--- src/rtl/seq_arith_pkg.sv ---
// seq_arith_pkg: shared state encoding and sizing constants for the sequential arithmetic blocks
package seq_arith_pkg;
    typedef enum logic [1:0] {IDLE, BUSY, DONE} state_t;
    localparam int DEF_WIDTH = 16;
    localparam int CNT_W = $clog2(DEF_WIDTH);
endpackage

--- src/rtl/seq_multiply_16_if.sv ---
// seq_multiply_16_if: operand/result handshake bundle; the ovf signal exists only with SEQ_MULT_OVF_EN
interface seq_multiply_16_if import seq_arith_pkg::*; #(parameter int WIDTH = DEF_WIDTH);
    logic               in_valid;
    logic               in_ready;
    logic [WIDTH-1:0]   A;
    logic [WIDTH-1:0]   B;
    logic               out_valid;
    logic               out_ready;
    logic [2*WIDTH-1:0] P;
    logic [WIDTH-1:0]   P_lo;
`ifdef SEQ_MULT_OVF_EN
    logic               ovf;
    modport master(output in_valid, A, B, out_ready, input in_ready, out_valid, P, P_lo, ovf);
    modport slave(input in_valid, A, B, out_ready, output in_ready, out_valid, P, P_lo, ovf);
`else
    modport master(output in_valid, A, B, out_ready, input in_ready, out_valid, P, P_lo);
    modport slave(input in_valid, A, B, out_ready, output in_ready, out_valid, P, P_lo);
`endif
endinterface

--- src/rtl/seq_multiply_16.sv ---
// seq_multiply_16: signed shift-add multiplier, one bit per cycle; SEQ_MULT_OVF_EN adds the ovf flag
module seq_multiply_16 import seq_arith_pkg::*; #(
    parameter int WIDTH = DEF_WIDTH
) (
    input logic              clk,
    input logic              rst_n,
    seq_multiply_16_if.slave bus
);
    localparam int CW = $clog2(WIDTH);
    localparam int PW = 2 * WIDTH;

    state_t           state_q, state_d;
    logic [CW-1:0]    cnt_q, cnt_d;
    logic [PW-1:0]    mcand_q, mcand_d;
    logic [PW-1:0]    acc_q, acc_d;
    logic [PW-1:0]    p_q, p_d;
    logic [WIDTH-1:0] mplr_q, mplr_d;
    logic             sign_q, sign_d;
    logic [WIDTH-1:0] abs_a, abs_b;
    logic [PW-1:0]    acc_nx, prod;
`ifdef SEQ_MULT_OVF_EN
    logic             ovf_q, ovf_d;
`endif

    // next-state: latch magnitudes on accept, one shift-add per BUSY cycle, sign-correct on the last one
    always_comb begin
        state_d = state_q;
        cnt_d   = cnt_q;
        mcand_d = mcand_q;
        acc_d   = acc_q;
        p_d     = p_q;
        mplr_d  = mplr_q;
        sign_d  = sign_q;
        abs_a   = bus.A[WIDTH-1] ? -bus.A : bus.A;
        abs_b   = bus.B[WIDTH-1] ? -bus.B : bus.B;
        acc_nx  = acc_q + (mplr_q[0] ? mcand_q : '0);
        prod    = sign_q ? -acc_nx : acc_nx;
`ifdef SEQ_MULT_OVF_EN
        ovf_d   = ovf_q;
`endif
        case (state_q)
            IDLE: if (bus.in_valid) begin
                mcand_d = {{WIDTH{1'b0}}, abs_a};
                mplr_d  = abs_b;
                sign_d  = bus.A[WIDTH-1] ^ bus.B[WIDTH-1];
                acc_d   = '0;
                cnt_d   = '0;
                state_d = BUSY;
            end
            BUSY: begin
                acc_d   = acc_nx;
                mcand_d = mcand_q << 1;
                mplr_d  = mplr_q >> 1;
                cnt_d   = cnt_q + 1'b1;
                if (cnt_q == CW'(WIDTH - 1)) begin
                    state_d = DONE;
                    p_d     = prod;
`ifdef SEQ_MULT_OVF_EN
                    ovf_d   = !((&prod[PW-1:WIDTH-1]) || !(|prod[PW-1:WIDTH-1]));
`endif
                end
            end
            DONE: state_d = bus.out_ready ? IDLE : DONE;
            default: state_d = IDLE;
        endcase
    end

    // state register; reset drops any operation in flight and clears the result
    always_ff @(posedge clk) begin
        if (!rst_n) begin
            state_q <= IDLE;
            cnt_q   <= '0;
            mcand_q <= '0;
            acc_q   <= '0;
            p_q     <= '0;
            mplr_q  <= '0;
            sign_q  <= 1'b0;
`ifdef SEQ_MULT_OVF_EN
            ovf_q   <= 1'b0;
`endif
        end else begin
            state_q <= state_d;
            cnt_q   <= cnt_d;
            mcand_q <= mcand_d;
            acc_q   <= acc_d;
            p_q     <= p_d;
            mplr_q  <= mplr_d;
            sign_q  <= sign_d;
`ifdef SEQ_MULT_OVF_EN
            ovf_q   <= ovf_d;
`endif
        end
    end

    assign bus.in_ready  = state_q == IDLE;
    assign bus.out_valid = state_q == DONE;
    assign bus.P         = p_q;
    assign bus.P_lo      = p_q[WIDTH-1:0];
`ifdef SEQ_MULT_OVF_EN
    assign bus.ovf       = ovf_q;
`endif
endmodule

--- src/flat_wrapper.sv ---
// flat-port wrapper written by rule: the top's interface ports become plain ports
module seq_multiply_16_flat import seq_arith_pkg::*;
#(
    parameter int WIDTH = DEF_WIDTH
)
  (clk, rst_n, bus_in_valid, bus_A, bus_B, bus_out_ready, bus_in_ready, bus_out_valid, bus_P, bus_P_lo);
  seq_multiply_16_if #(.WIDTH(WIDTH)) bus_i ();
  input logic clk;
  input logic rst_n;
  input wire logic [$bits(bus_i.in_valid)-1:0] bus_in_valid;
  input wire logic [$bits(bus_i.A)-1:0] bus_A;
  input wire logic [$bits(bus_i.B)-1:0] bus_B;
  input wire logic [$bits(bus_i.out_ready)-1:0] bus_out_ready;
  output wire logic [$bits(bus_i.in_ready)-1:0] bus_in_ready;
  output wire logic [$bits(bus_i.out_valid)-1:0] bus_out_valid;
  output wire logic [$bits(bus_i.P)-1:0] bus_P;
  output wire logic [$bits(bus_i.P_lo)-1:0] bus_P_lo;
  assign bus_i.in_valid = bus_in_valid;
  assign bus_i.A = bus_A;
  assign bus_i.B = bus_B;
  assign bus_i.out_ready = bus_out_ready;
  assign bus_in_ready = bus_i.in_ready;
  assign bus_out_valid = bus_i.out_valid;
  assign bus_P = bus_i.P;
  assign bus_P_lo = bus_i.P_lo;
  seq_multiply_16 #(.WIDTH(WIDTH)) u_core (.clk(clk), .rst_n(rst_n), .bus(bus_i));
endmodule
--- config.mk ---
export PLATFORM = ihp-sg13g2
export DESIGN_NAME = seq_multiply_16_flat
export DESIGN_NICKNAME = d
export VERILOG_FILES = /design/src/rtl/seq_arith_pkg.sv /design/src/rtl/seq_multiply_16_if.sv /design/src/rtl/seq_multiply_16.sv /design/src/flat_wrapper.sv
export SDC_FILE = /design/constraint.sdc
export NUM_CORES = 1
export LEC_CHECK = 0
export BUFFER_PORTS_ARGS = -buffer_cell sg13g2_buf_4
export CORE_UTILIZATION = 35
export DETAILED_ROUTE_END_ITERATION = 16
export SYNTH_ARGS = -nofsm -noshare
export SYNTH_HDL_FRONTEND = slang
export SYNTH_SLANG_ARGS = --single-unit
--- constraint.sdc ---
create_clock -name clk -period 3.5 [get_ports clk]
set_clock_uncertainty 0.2 [all_clocks]
set_input_delay 0.7 -clock clk [delete_from_list [all_inputs] [get_ports clk]]
set_output_delay 0.7 -clock clk [all_outputs]
set_load 0.005 [all_outputs]
==> results of run 1 <==
==> where the power goes <==
part | switching [uW] | internal [uW]
Combinational | 190 | 110
Sequential | 26.0 | 1880
Clock | 555 | 1360
Total | 771 | 3360
==> cell usage after synthesis (all sizes together) <==
cell type,count,area [um2]
a221oi,25,363
or2,10,90.7
a22oi,99,1070
and4,4,58.1
nand3,38,345
nand2b,21,191
nor2,162,1180
and3,13,165
nor3,44,428
nand2,132,965
buf,152,1270
o21ai,120,1090
nor4,19,250
a21o,22,279
and2,46,417
xnor2,82,1190
tiehi,1,7.26
mux2,5,90.7
nor2b,24,218
nand3b,8,102
inv,50,272
a21oi,92,862
xor2,39,566
or3,6,76.2
nand4,17,185
dfrbpq,119,5830
or4,4,58.1
==> per-stage QoR <==
stage	hold slack, ns	cell area (um2)	worst slack [ns]	std cells
2_1_floorplan	0.0809	18500	0.864	1472
3_3_place_gp	0.0880	19400	0.373	1532
3_5_place_dp	0.0900	19400	0.333	1532
4_1_cts	0.0979	20900	0.270	1590
5_1_grt	0.120	21000	0.0438	1592
6_report	0.0933	21000	0.261	1592
==> critical path, stage by stage, from the launching register on <==
cell and delay (ns):
dfrbpq_1 0.26, buf_1 0.21, nor2_1 0.09, a221oi_1 0.21
o21ai_1 0.20, nor4_1 0.29, a221oi_1 0.22, o21ai_1 0.22
buf_1 0.17, o21ai_1 0.09, a21o_1 0.19, a21o_1 0.14
a221oi_1 0.28, a21oi_1 0.14, xnor2_1 0.13, a21oi_2 0.08
==> state kept, by name, summed over array words and instances, names as in the netlist <==
register and flops:
u_core.state_q 2, u_core.sign_q 1, u_core.acc_q 32, u_core.bus.P 32, u_core.mplr_q 16, u_core.cnt_q 4
u_core.mcand_q 32
==> kinds of logic (layout without fill, tap and decap cells) <==
family / Yosys count / count (layout) / synth area share [%]
and+or+nand+nor: 548 / 548 / 26.8
AOI/OAI and AO/OA: 358 / 358 / 20.8
other: 1 / 119 / 0.0412
buffers and inverters: 202 / 322 / 8.75
xor gates and xnor gates: 121 / 121 / 9.97
muxes: 5 / 5 / 0.515
DFF: 119 / 119 / 33.1
==> area by class of cell <==
class	instances	area, um2
fill	3176	29000
sequential	119	5830
multi-input combinational	1032	10200
tie	119	864
inverter	50	272
clock inverter	9	49.0
timing repair buffer	214	2200
clock buffer	49	1500
==> layer usage <==
| metal | global-route usage [%] | wire length [um] | vias up |
|---|---|---|---|
| Metal2 | 19.1 | 20500 | 4459 |
| Metal3 | 11.4 | 16000 | 230 |
| Metal1 | - | - | 5087 |
| Metal5 | 0 | 7 | - |
| Metal4 | 0.102 | 1330 | 2 |
==> path summary, 6_finish.rpt <==
| check | end | slack (ns) | cells past startpoint |
|---|---|---|---|
| min | u_core.bus.P[19] | 0.09 | 2 |
| max | u_core.bus.P[31] | 0.26 | 15 |
| max reg2reg | u_core.bus.P[31] | 0.26 | 15 |
| min reg2reg | u_core.bus.P[19] | 0.09 | 2 |
==> metrics, run 1 <==
RSZ-0062 raised after global routing no; antenna violations before repair 0; die outline height roughly 260 um; Slew HR 81.8%; CTS clock-pin slew for the worst setup and hold paths about 0.020 ns; Initial Utilization a little over a third; Root Buffer buf_8; CTS Sinks 119; Slew Viols, Final 0; DRC viols 0; Worst-Margin Slew 0.456 ns; failing checks fanout limit; Mapped Cells 1354; distinct cell type count after synthesis 36; post_cts resized 0; tap cells 0; Worst setup startpoint u_core.mcand_q[6]; critical path class register to register; die width between 200 and 300 um; Yosys warning count 1; routed len/inst 23.8 um; largest net degree at the start of global routing 17; P&R area growth vs syn 18.9%; cts hold-fix bufs 0; final hold violation count 0; Die ar. ~0.067 mm2; first-pass GRT wire length slightly above 60000 um; Vias/cell 6.14; status finished, violations left; Clock Latency Late Sink 0.37 ns; Setup crit end kind register; minimum clock period 3.24 ns; Worst R2R Start u_core.mcand_q[6]; via count 9778; Leak Pwr roughly 1.9 uW; antenna viol nets, final 0; CP max FO 8; Yosys reg bits 119; drt first pass iters 6; Max Fclk 309 MHz; Port Buf Inserts 85; Post-Syn Area 0.0176 mm2; I/O pin count between 80 and 90; max_cap viols 0; maximum vdd drop around 0.0042 V; Setup Buffers After CTS 0; fin crit share 92.5%; most frequent cells in the layout nor2_1, nand2_1, buf_1, o21ai_1; worst min-delay path class register to register; share of cells above drive strength 1 9.92%; Req. time, crit path 3.55 ns; H-Tree Level Count 5; Clock Tree Buf Depth 3; gr usage total 7.45%; final sum of negative setup slack 0 ns; max-fanout violation count 1; DRT iter0 DRCs 620; CTS tree done; total power 4130 uW; routed wire length 37900 um; vias in the first global route 9820; Core Box Area around 0.05 mm2; # setup viols final 0; sequential share of the synthesized area 33.1%; commonest non-fill, non-tap cell in the layout nor2_1; Syn Area/Cell 13.0 um2; power per cell area 197 mW/mm2; final core utilization between 40% and 50%; Num CTS Buffers 49; diode count 0; startpoint types register; Hold Crit Start u_core.bus.P[19]; gpl congestion 0.513; Rows 59; Nets between 1500 and 2000; Detail Placement HPWL 30000 um; GRT Residual Overflow 0; CP Data Arrival Time 3.28 ns
Power figures use the tool's default switching activity.
==> run 2: changes to the inputs <==
- CTS_BUF_LIST: unset -> sg13g2_buf_8
- clock period: 3.5 -> 4.1 ns (I/O delays scaled with it)
==> run 2 against run 1 <==
Sequential share of layout area increased by 0.64 points. Count of clock-buffer cells in the layout did not move. Sequential power down 15%. Via count down 1.3%. Total power down 23%. Final area is 2.2% lower. The run still ends with fanout limit unresolved. Combinational power down 16%.
==> metrics, run 2 (synthesis results as in run 1) <==
P&R area growth vs syn 16.3% (was 18.9%); routed len/inst 23.9 um (was 23.8 um); routed length on Metal4 1180 um (was 1330 um); Slowest-stage cell, CP nand4_1 (was nor4_1); most frequent CP cell buf_1; via count 9653 (was 9778); Largest delay share family, worst path compound AO/OA/AOI/OAI gates (unchanged); worst path bufs/invs 5 (was 2); critical path class register to register (unchanged); r2r worst-path depth 17 (was 15); reg2reg setup slack 0.61 ns (was 0.26 ns); Core Box Area 0.0500 mm2 (unchanged); placed cell count 1521 (was 1532); crit-path cells buf_1, buf_1, buf_1, buf_1, buf_1, o21ai_1, a221oi_1, nor4_1, a21o_1, nor3_1, xnor2_1, nor3_2, nand4_1, a221oi_1, a21oi_1, xnor2_1, a21oi_2 (was buf_1, nor2_1, a221oi_1, o21ai_1, nor4_1, a221oi_1, o21ai_1, buf_1, o21ai_1, a21o_1, a21o_1, a221oi_1, a21oi_1, xnor2_1, a21oi_2); Die ar. 0.0673 mm2 (unchanged); most frequent cells in the layout nor2_1, nand2_1, o21ai_1, dfrbpq_1, tiehi (was nor2_1, nand2_1, buf_1, o21ai_1); share of cells above drive strength 1 9.63% (was 9.92%); highest metal used Metal4 (was Metal5); CP max FO 8 (unchanged); non-filler cells, final 1579 (was 1592); CP Data Arrival Time 3.47 ns (was 3.28 ns); status finished, violations left (unchanged); final hold violation count 0 (unchanged); cts hold-fix bufs 0 (unchanged); Hold Crit Start u_core.bus.P[20] (was u_core.bus.P[19]); Detail Placement HPWL 29800 um (was 30000 um); worst hold path endpoint u_core.bus.P[20] (was u_core.bus.P[19]); Nets 1608 (was 1621); DRC viols 0 (unchanged); die outline height 259 um (unchanged); r2r endpoint u_core.bus.P[31] (unchanged); worst min-delay path class register to register (unchanged); vias in the first global route 9749 (was 9820); die width 259 um (unchanged); max_cap viols 0 (unchanged); detailed-routing wirelength on Metal2 20300 um (was 20500 um); # setup viols final 0 (unchanged); Slew HR 83.6% (was 81.8%); GRT Residual Overflow 0 (unchanged); RSZ-0062 raised after global routing no (unchanged); final core utilization 41.0% (was 41.9%); gr usage total 7.42% (was 7.45%); max incr delay on CP 0.31 ns (was 0.29 ns); Vias/cell 6.11 (was 6.14); Layout fillers 3232 (was 3176); Rows 59 (unchanged); startpoint types register (unchanged); power per cell area 156 mW/mm2 (was 197 mW/mm2); DRT iter0 DRCs 592 (was 620); Worst-Margin Slew 0.410 ns (was 0.456 ns); Setup Buffers After CTS 0 (unchanged); Leak Pwr 1.93 uW (was 1.91 uW); CTS tree done (unchanged); final sum of negative setup slack 0 ns (unchanged); Clock Latency Late Sink 0.31 ns (was 0.37 ns); maximum vdd drop 0.00386 V (was 0.00419 V); failing checks fanout limit (unchanged); Worst R2R Start u_core.mplr_q[0] (was u_core.mcand_q[6]); diode count 0 (unchanged); minimum clock period 3.49 ns (was 3.24 ns); I/O pin count 86 (unchanged); Root Buffer buf_8 (unchanged); CTS clock-pin slew for the worst setup and hold paths 0.02 ns (about the same); first-pass GRT wire length 61300 um (was 61800 um); antenna viol nets, final 0 (unchanged); total power 3200 uW (was 4130 uW); CTS Sinks 119 (unchanged); Initial Utilization 35.3% (unchanged); H-Tree Level Count 5 (unchanged); Req. time, crit path 4.08 ns (was 3.55 ns); routed wire length 37700 um (was 37900 um); post_cts resized 0 (unchanged); drt first pass iters 4 (was 6); Max Fclk 287 MHz (was 309 MHz); Setup crit end kind register (unchanged); Slew Viols, Final 0 (unchanged); tap cells 0 (unchanged); hold depth 2 (unchanged); fin crit share 85.1% (was 92.5%); dpl ws 0.673 ns (was 0.333 ns); Port Buf Inserts 85 (unchanged); commonest non-fill, non-tap cell in the layout nor2_1 (unchanged); gpl congestion 0.516 (was 0.513); Setup WS post-layout 0.610 ns (was 0.261 ns); max-fanout violation count 1 (unchanged); Metal3 wire length 16200 um (was 16000 um); Clock Tree Buf Depth 3 (unchanged); largest net degree at the start of global routing 17 (unchanged); antenna violations before repair 0 (unchanged); Num CTS Buffers 49 (unchanged)
run 2: cell types whose count changed in the layout (fill, tap and decap cells not counted):
cell,delta
buf_16,-16
buf_1,-7
buf_2,-5
buf_8,+15
run 2: layout make-up:
type	count	area (um2)	share of cell area [%]
clock inverter	9	49.0	0.239
sequential	119	5830	28.4
inverter	50	272	1.33
multi-input combinational	1032	10200	50.0
tie	119	864	4.21
clock buffer	49	1160	5.64
timing repair buffer	201	2080	10.1
run 2: worst register-to-register path: cells and delay by family, from the launching register on:
family | cells | stage delay (ns)
xor gates and xnor gates | 2 | 0.34
DFF | 1 | 0.20
and+or+nand+nor | 4 | 0.77
buffers and inverters | 5 | 0.90
AOI/OAI and AO/OA | 6 | 0.97
run 2: report_power, final:
part	switching (uW)	internal, uW
clock network	434	879
registers	20.8	1610
logic	163	91.2
total	617	2580
run 2: routing by layer:
metal / vias up / global-route usage, %
Metal4: 0 / 0.223
Metal3: 216 / 11.5
Metal1: 5062 / -
Metal5: - / 0
Metal2: 4375 / 18.7
run 2: per-stage QoR:
| step | area [um2] | hold WS (ns) |
|---|---|---|
| after floorplan | 18500 | 0.0809 |
| after global placement | 19300 | 0.0897 |
| after detailed placement | 19300 | 0.0933 |
| after CTS | 20500 | 0.101 |
| after global routing | 20500 | 0.118 |
| final | 20500 | 0.0944 |
run 2: worst max path at each step:
stage / from / to / slack (ns) / cells past startpoint
finish: u_core.mplr_q[0] / u_core.bus.P[31] / 0.61 / 17
global route: u_core.mplr_q[0] / u_core.bus.P[31] / 0.30 / 17
CTS: u_core.mplr_q[0] / u_core.bus.P[31] / 0.65 / 17
detailed placement: u_core.mplr_q[0] / u_core.bus.P[31] / 0.67 / 17
global placement: u_core.mplr_q[0] / u_core.bus.P[31] / 0.72 / 16
floorplan: u_core.acc_q[1] / u_core.bus.P[31] / 1.46 / 17
==> run 3: changes to the inputs <==
- RECOVER_POWER: unset -> 50
==> run 3 against run 2 <==
The run still ends with fanout limit unresolved. Utilization is essentially flat. Via count up 0.40%. Combinational power hardly changed. Sequential cell count did not move. Count of clock-buffer cells in the layout unchanged. Final cell count did not move. Critical path type unchanged. Critical endpoint unchanged. Largest power group unchanged.
==> metrics, run 3 (synthesis results as in run 1) <==
status finished, violations left (unchanged); failing checks fanout limit (unchanged); final sum of negative setup slack 0 ns (unchanged); startpoint types register (unchanged); Core Box Area 0.0500 mm2 (unchanged); antenna violations before repair 0 (unchanged); Clock Latency Late Sink 0.31 ns (about the same); Max Fclk 287 MHz (about the same); gr usage total 7.42% (unchanged); routed len/inst 23.9 um (about the same); Detail Placement HPWL 29800 um (unchanged); post_cts resized 0 (unchanged); DRT iter0 DRCs 560 (was 592); maximum vdd drop 0.00587 V (was 0.00386 V); # setup viols final 0 (unchanged); Root Buffer buf_8 (unchanged); fin crit share 85.0% (was 85.1%); die width 259 um (unchanged); r2r endpoint u_core.bus.P[31] (unchanged); Setup crit end kind register (unchanged); non-filler cells, final 1579 (unchanged); worst min-delay path class register to register (unchanged); largest net degree at the start of global routing 17 (unchanged); DRC viols 0 (unchanged); CTS Sinks 119 (unchanged); cts hold-fix bufs 0 (unchanged); Worst-Margin Slew 0.416 ns (was 0.410 ns); Die ar. 0.0673 mm2 (unchanged); max-fanout violation count 1 (unchanged); Slew Viols, Final 0 (unchanged); vias in the first global route 9749 (unchanged); gpl congestion 0.516 (unchanged); via count 9692 (was 9653); worst hold path endpoint u_core.bus.P[20] (unchanged); Req. time, crit path 4.08 ns (about the same); Clock Power Share 41.1% (about the same); CP max FO 8 (unchanged); Num CTS Buffers 49 (unchanged); Port Buf Inserts 85 (unchanged); routed wire length 37700 um (about the same); tap cells 0 (unchanged); switching pwr 617 uW (about the same); power per cell area 156 mW/mm2 (about the same); RSZ-0062 raised after global routing no (unchanged); Clock Tree Buf Depth 3 (unchanged); commonest non-fill, non-tap cell in the layout nor2_1 (unchanged); sequential share of power 51.0% (about the same); Leak Pwr 1.92 uW (was 1.93 uW); Vias/cell 6.14 (was 6.11); CP Data Arrival Time 3.47 ns (about the same); Setup Buffers After CTS 0 (unchanged); Rows 59 (unchanged); logic gate share of total power 7.9% (about the same); Worst R2R Start u_core.mplr_q[0] (unchanged); r2r worst-path depth 17 (unchanged); GRT Residual Overflow 0 (unchanged); critical path class register to register (unchanged); final hold violation count 0 (unchanged); I/O pin count 86 (unchanged); die outline height 259 um (unchanged); minimum clock period 3.49 ns (about the same); P&R area growth vs syn 16.1% (was 16.3%); Initial Utilization 35.3% (unchanged); placed cell count 1521 (unchanged); max_cap viols 0 (unchanged); CTS tree done (unchanged); hold depth 2 (unchanged); Nets 1608 (unchanged); drt first pass iters 5 (was 4); Int Pwr 2580 uW (about the same); reg2reg setup slack 0.61 ns (about the same); share of cells above drive strength 1 6.27% (was 9.63%); first-pass GRT wire length 61300 um (unchanged); CTS clock-pin slew for the worst setup and hold paths 0.02 ns (about the same); final core utilization 41.0% (about the same); H-Tree Level Count 5 (unchanged); diode count 0 (unchanged); antenna viol nets, final 0 (unchanged); Hold Crit Start u_core.bus.P[20] (unchanged); Sw Ratio 19.3% (about the same); most frequent cells in the layout nor2_1, nand2_1, o21ai_1 (was nor2_1, nand2_1, o21ai_1, dfrbpq_1, tiehi); Slew HR 83.4% (was 83.6%)
run 3: cell count changes in the layout (fill, tap and decap cells not counted):
cell	change
dlygate4sd2_1	+50
buf_4	-53
buf_1	+3
run 3: worst max-delay path, stage by stage, from the launching register on:
cell and delay (ns):
dfrbpq_1 0.20, buf_1 0.18, buf_1 0.17, buf_1 0.17, buf_1 0.19, buf_1 0.18, o21ai_1 0.08, a221oi_1 0.23
nor4_1 0.11, a21o_1 0.17, nor3_1 0.23, xnor2_1 0.22, nor3_2 0.12, nand4_1 0.31, a221oi_1 0.28, a21oi_1 0.13
xnor2_1 0.12, a21oi_2 0.07
run 3: worst max-delay path by stage:
stage                startpoint               end  slack [ns]
3_3_place_gp   u_core.mplr_q[0]  u_core.bus.P[31]        0.72
5_1_grt        u_core.mplr_q[0]  u_core.bus.P[31]        0.30
4_1_cts        u_core.mplr_q[0]  u_core.bus.P[31]        0.65
3_5_place_dp   u_core.mplr_q[0]  u_core.bus.P[31]        0.67
2_1_floorplan   u_core.acc_q[1]  u_core.bus.P[31]        1.46
6_report       u_core.mplr_q[0]  u_core.bus.P[31]        0.61
run 3: metrics by stage:
step                total power [uW]  worst slack (ns)  hold slack, ns  cell area (um2)
CTS                             3210             0.649           0.101            20500
finish                          3200             0.614          0.0876            20500
global placement                1890             0.722          0.0897            19300
floorplan                       1820              1.46          0.0809            18500
global route                    3310             0.298           0.104            20500
detailed placement              1890             0.673          0.0933            19300
run 3: layout make-up:
type	instances	area (um2)
fill	3235	29500
multi-input combinational	1032	10200
sequential	119	5830
timing repair buffer	201	2050
clock buffer	49	1160
tie	119	864
inverter	50	272
clock inverter	9	49.0
run 3: routing by layer:
metal	track usage [%]	wire length, um
Metal4	0.223	1220
Metal2	18.7	20300
Metal5	0	1
Metal3	11.5	16200
run 3: power by group through the flow:
stage	clock network (uW)	registers [uW]	logic (uW)
final	1310	1630	253
after global routing	1390	1630	283
after CTS	1330	1630	252
after detailed placement	0	1640	251
after global placement	0	1640	248
after floorplan	0	1630	193
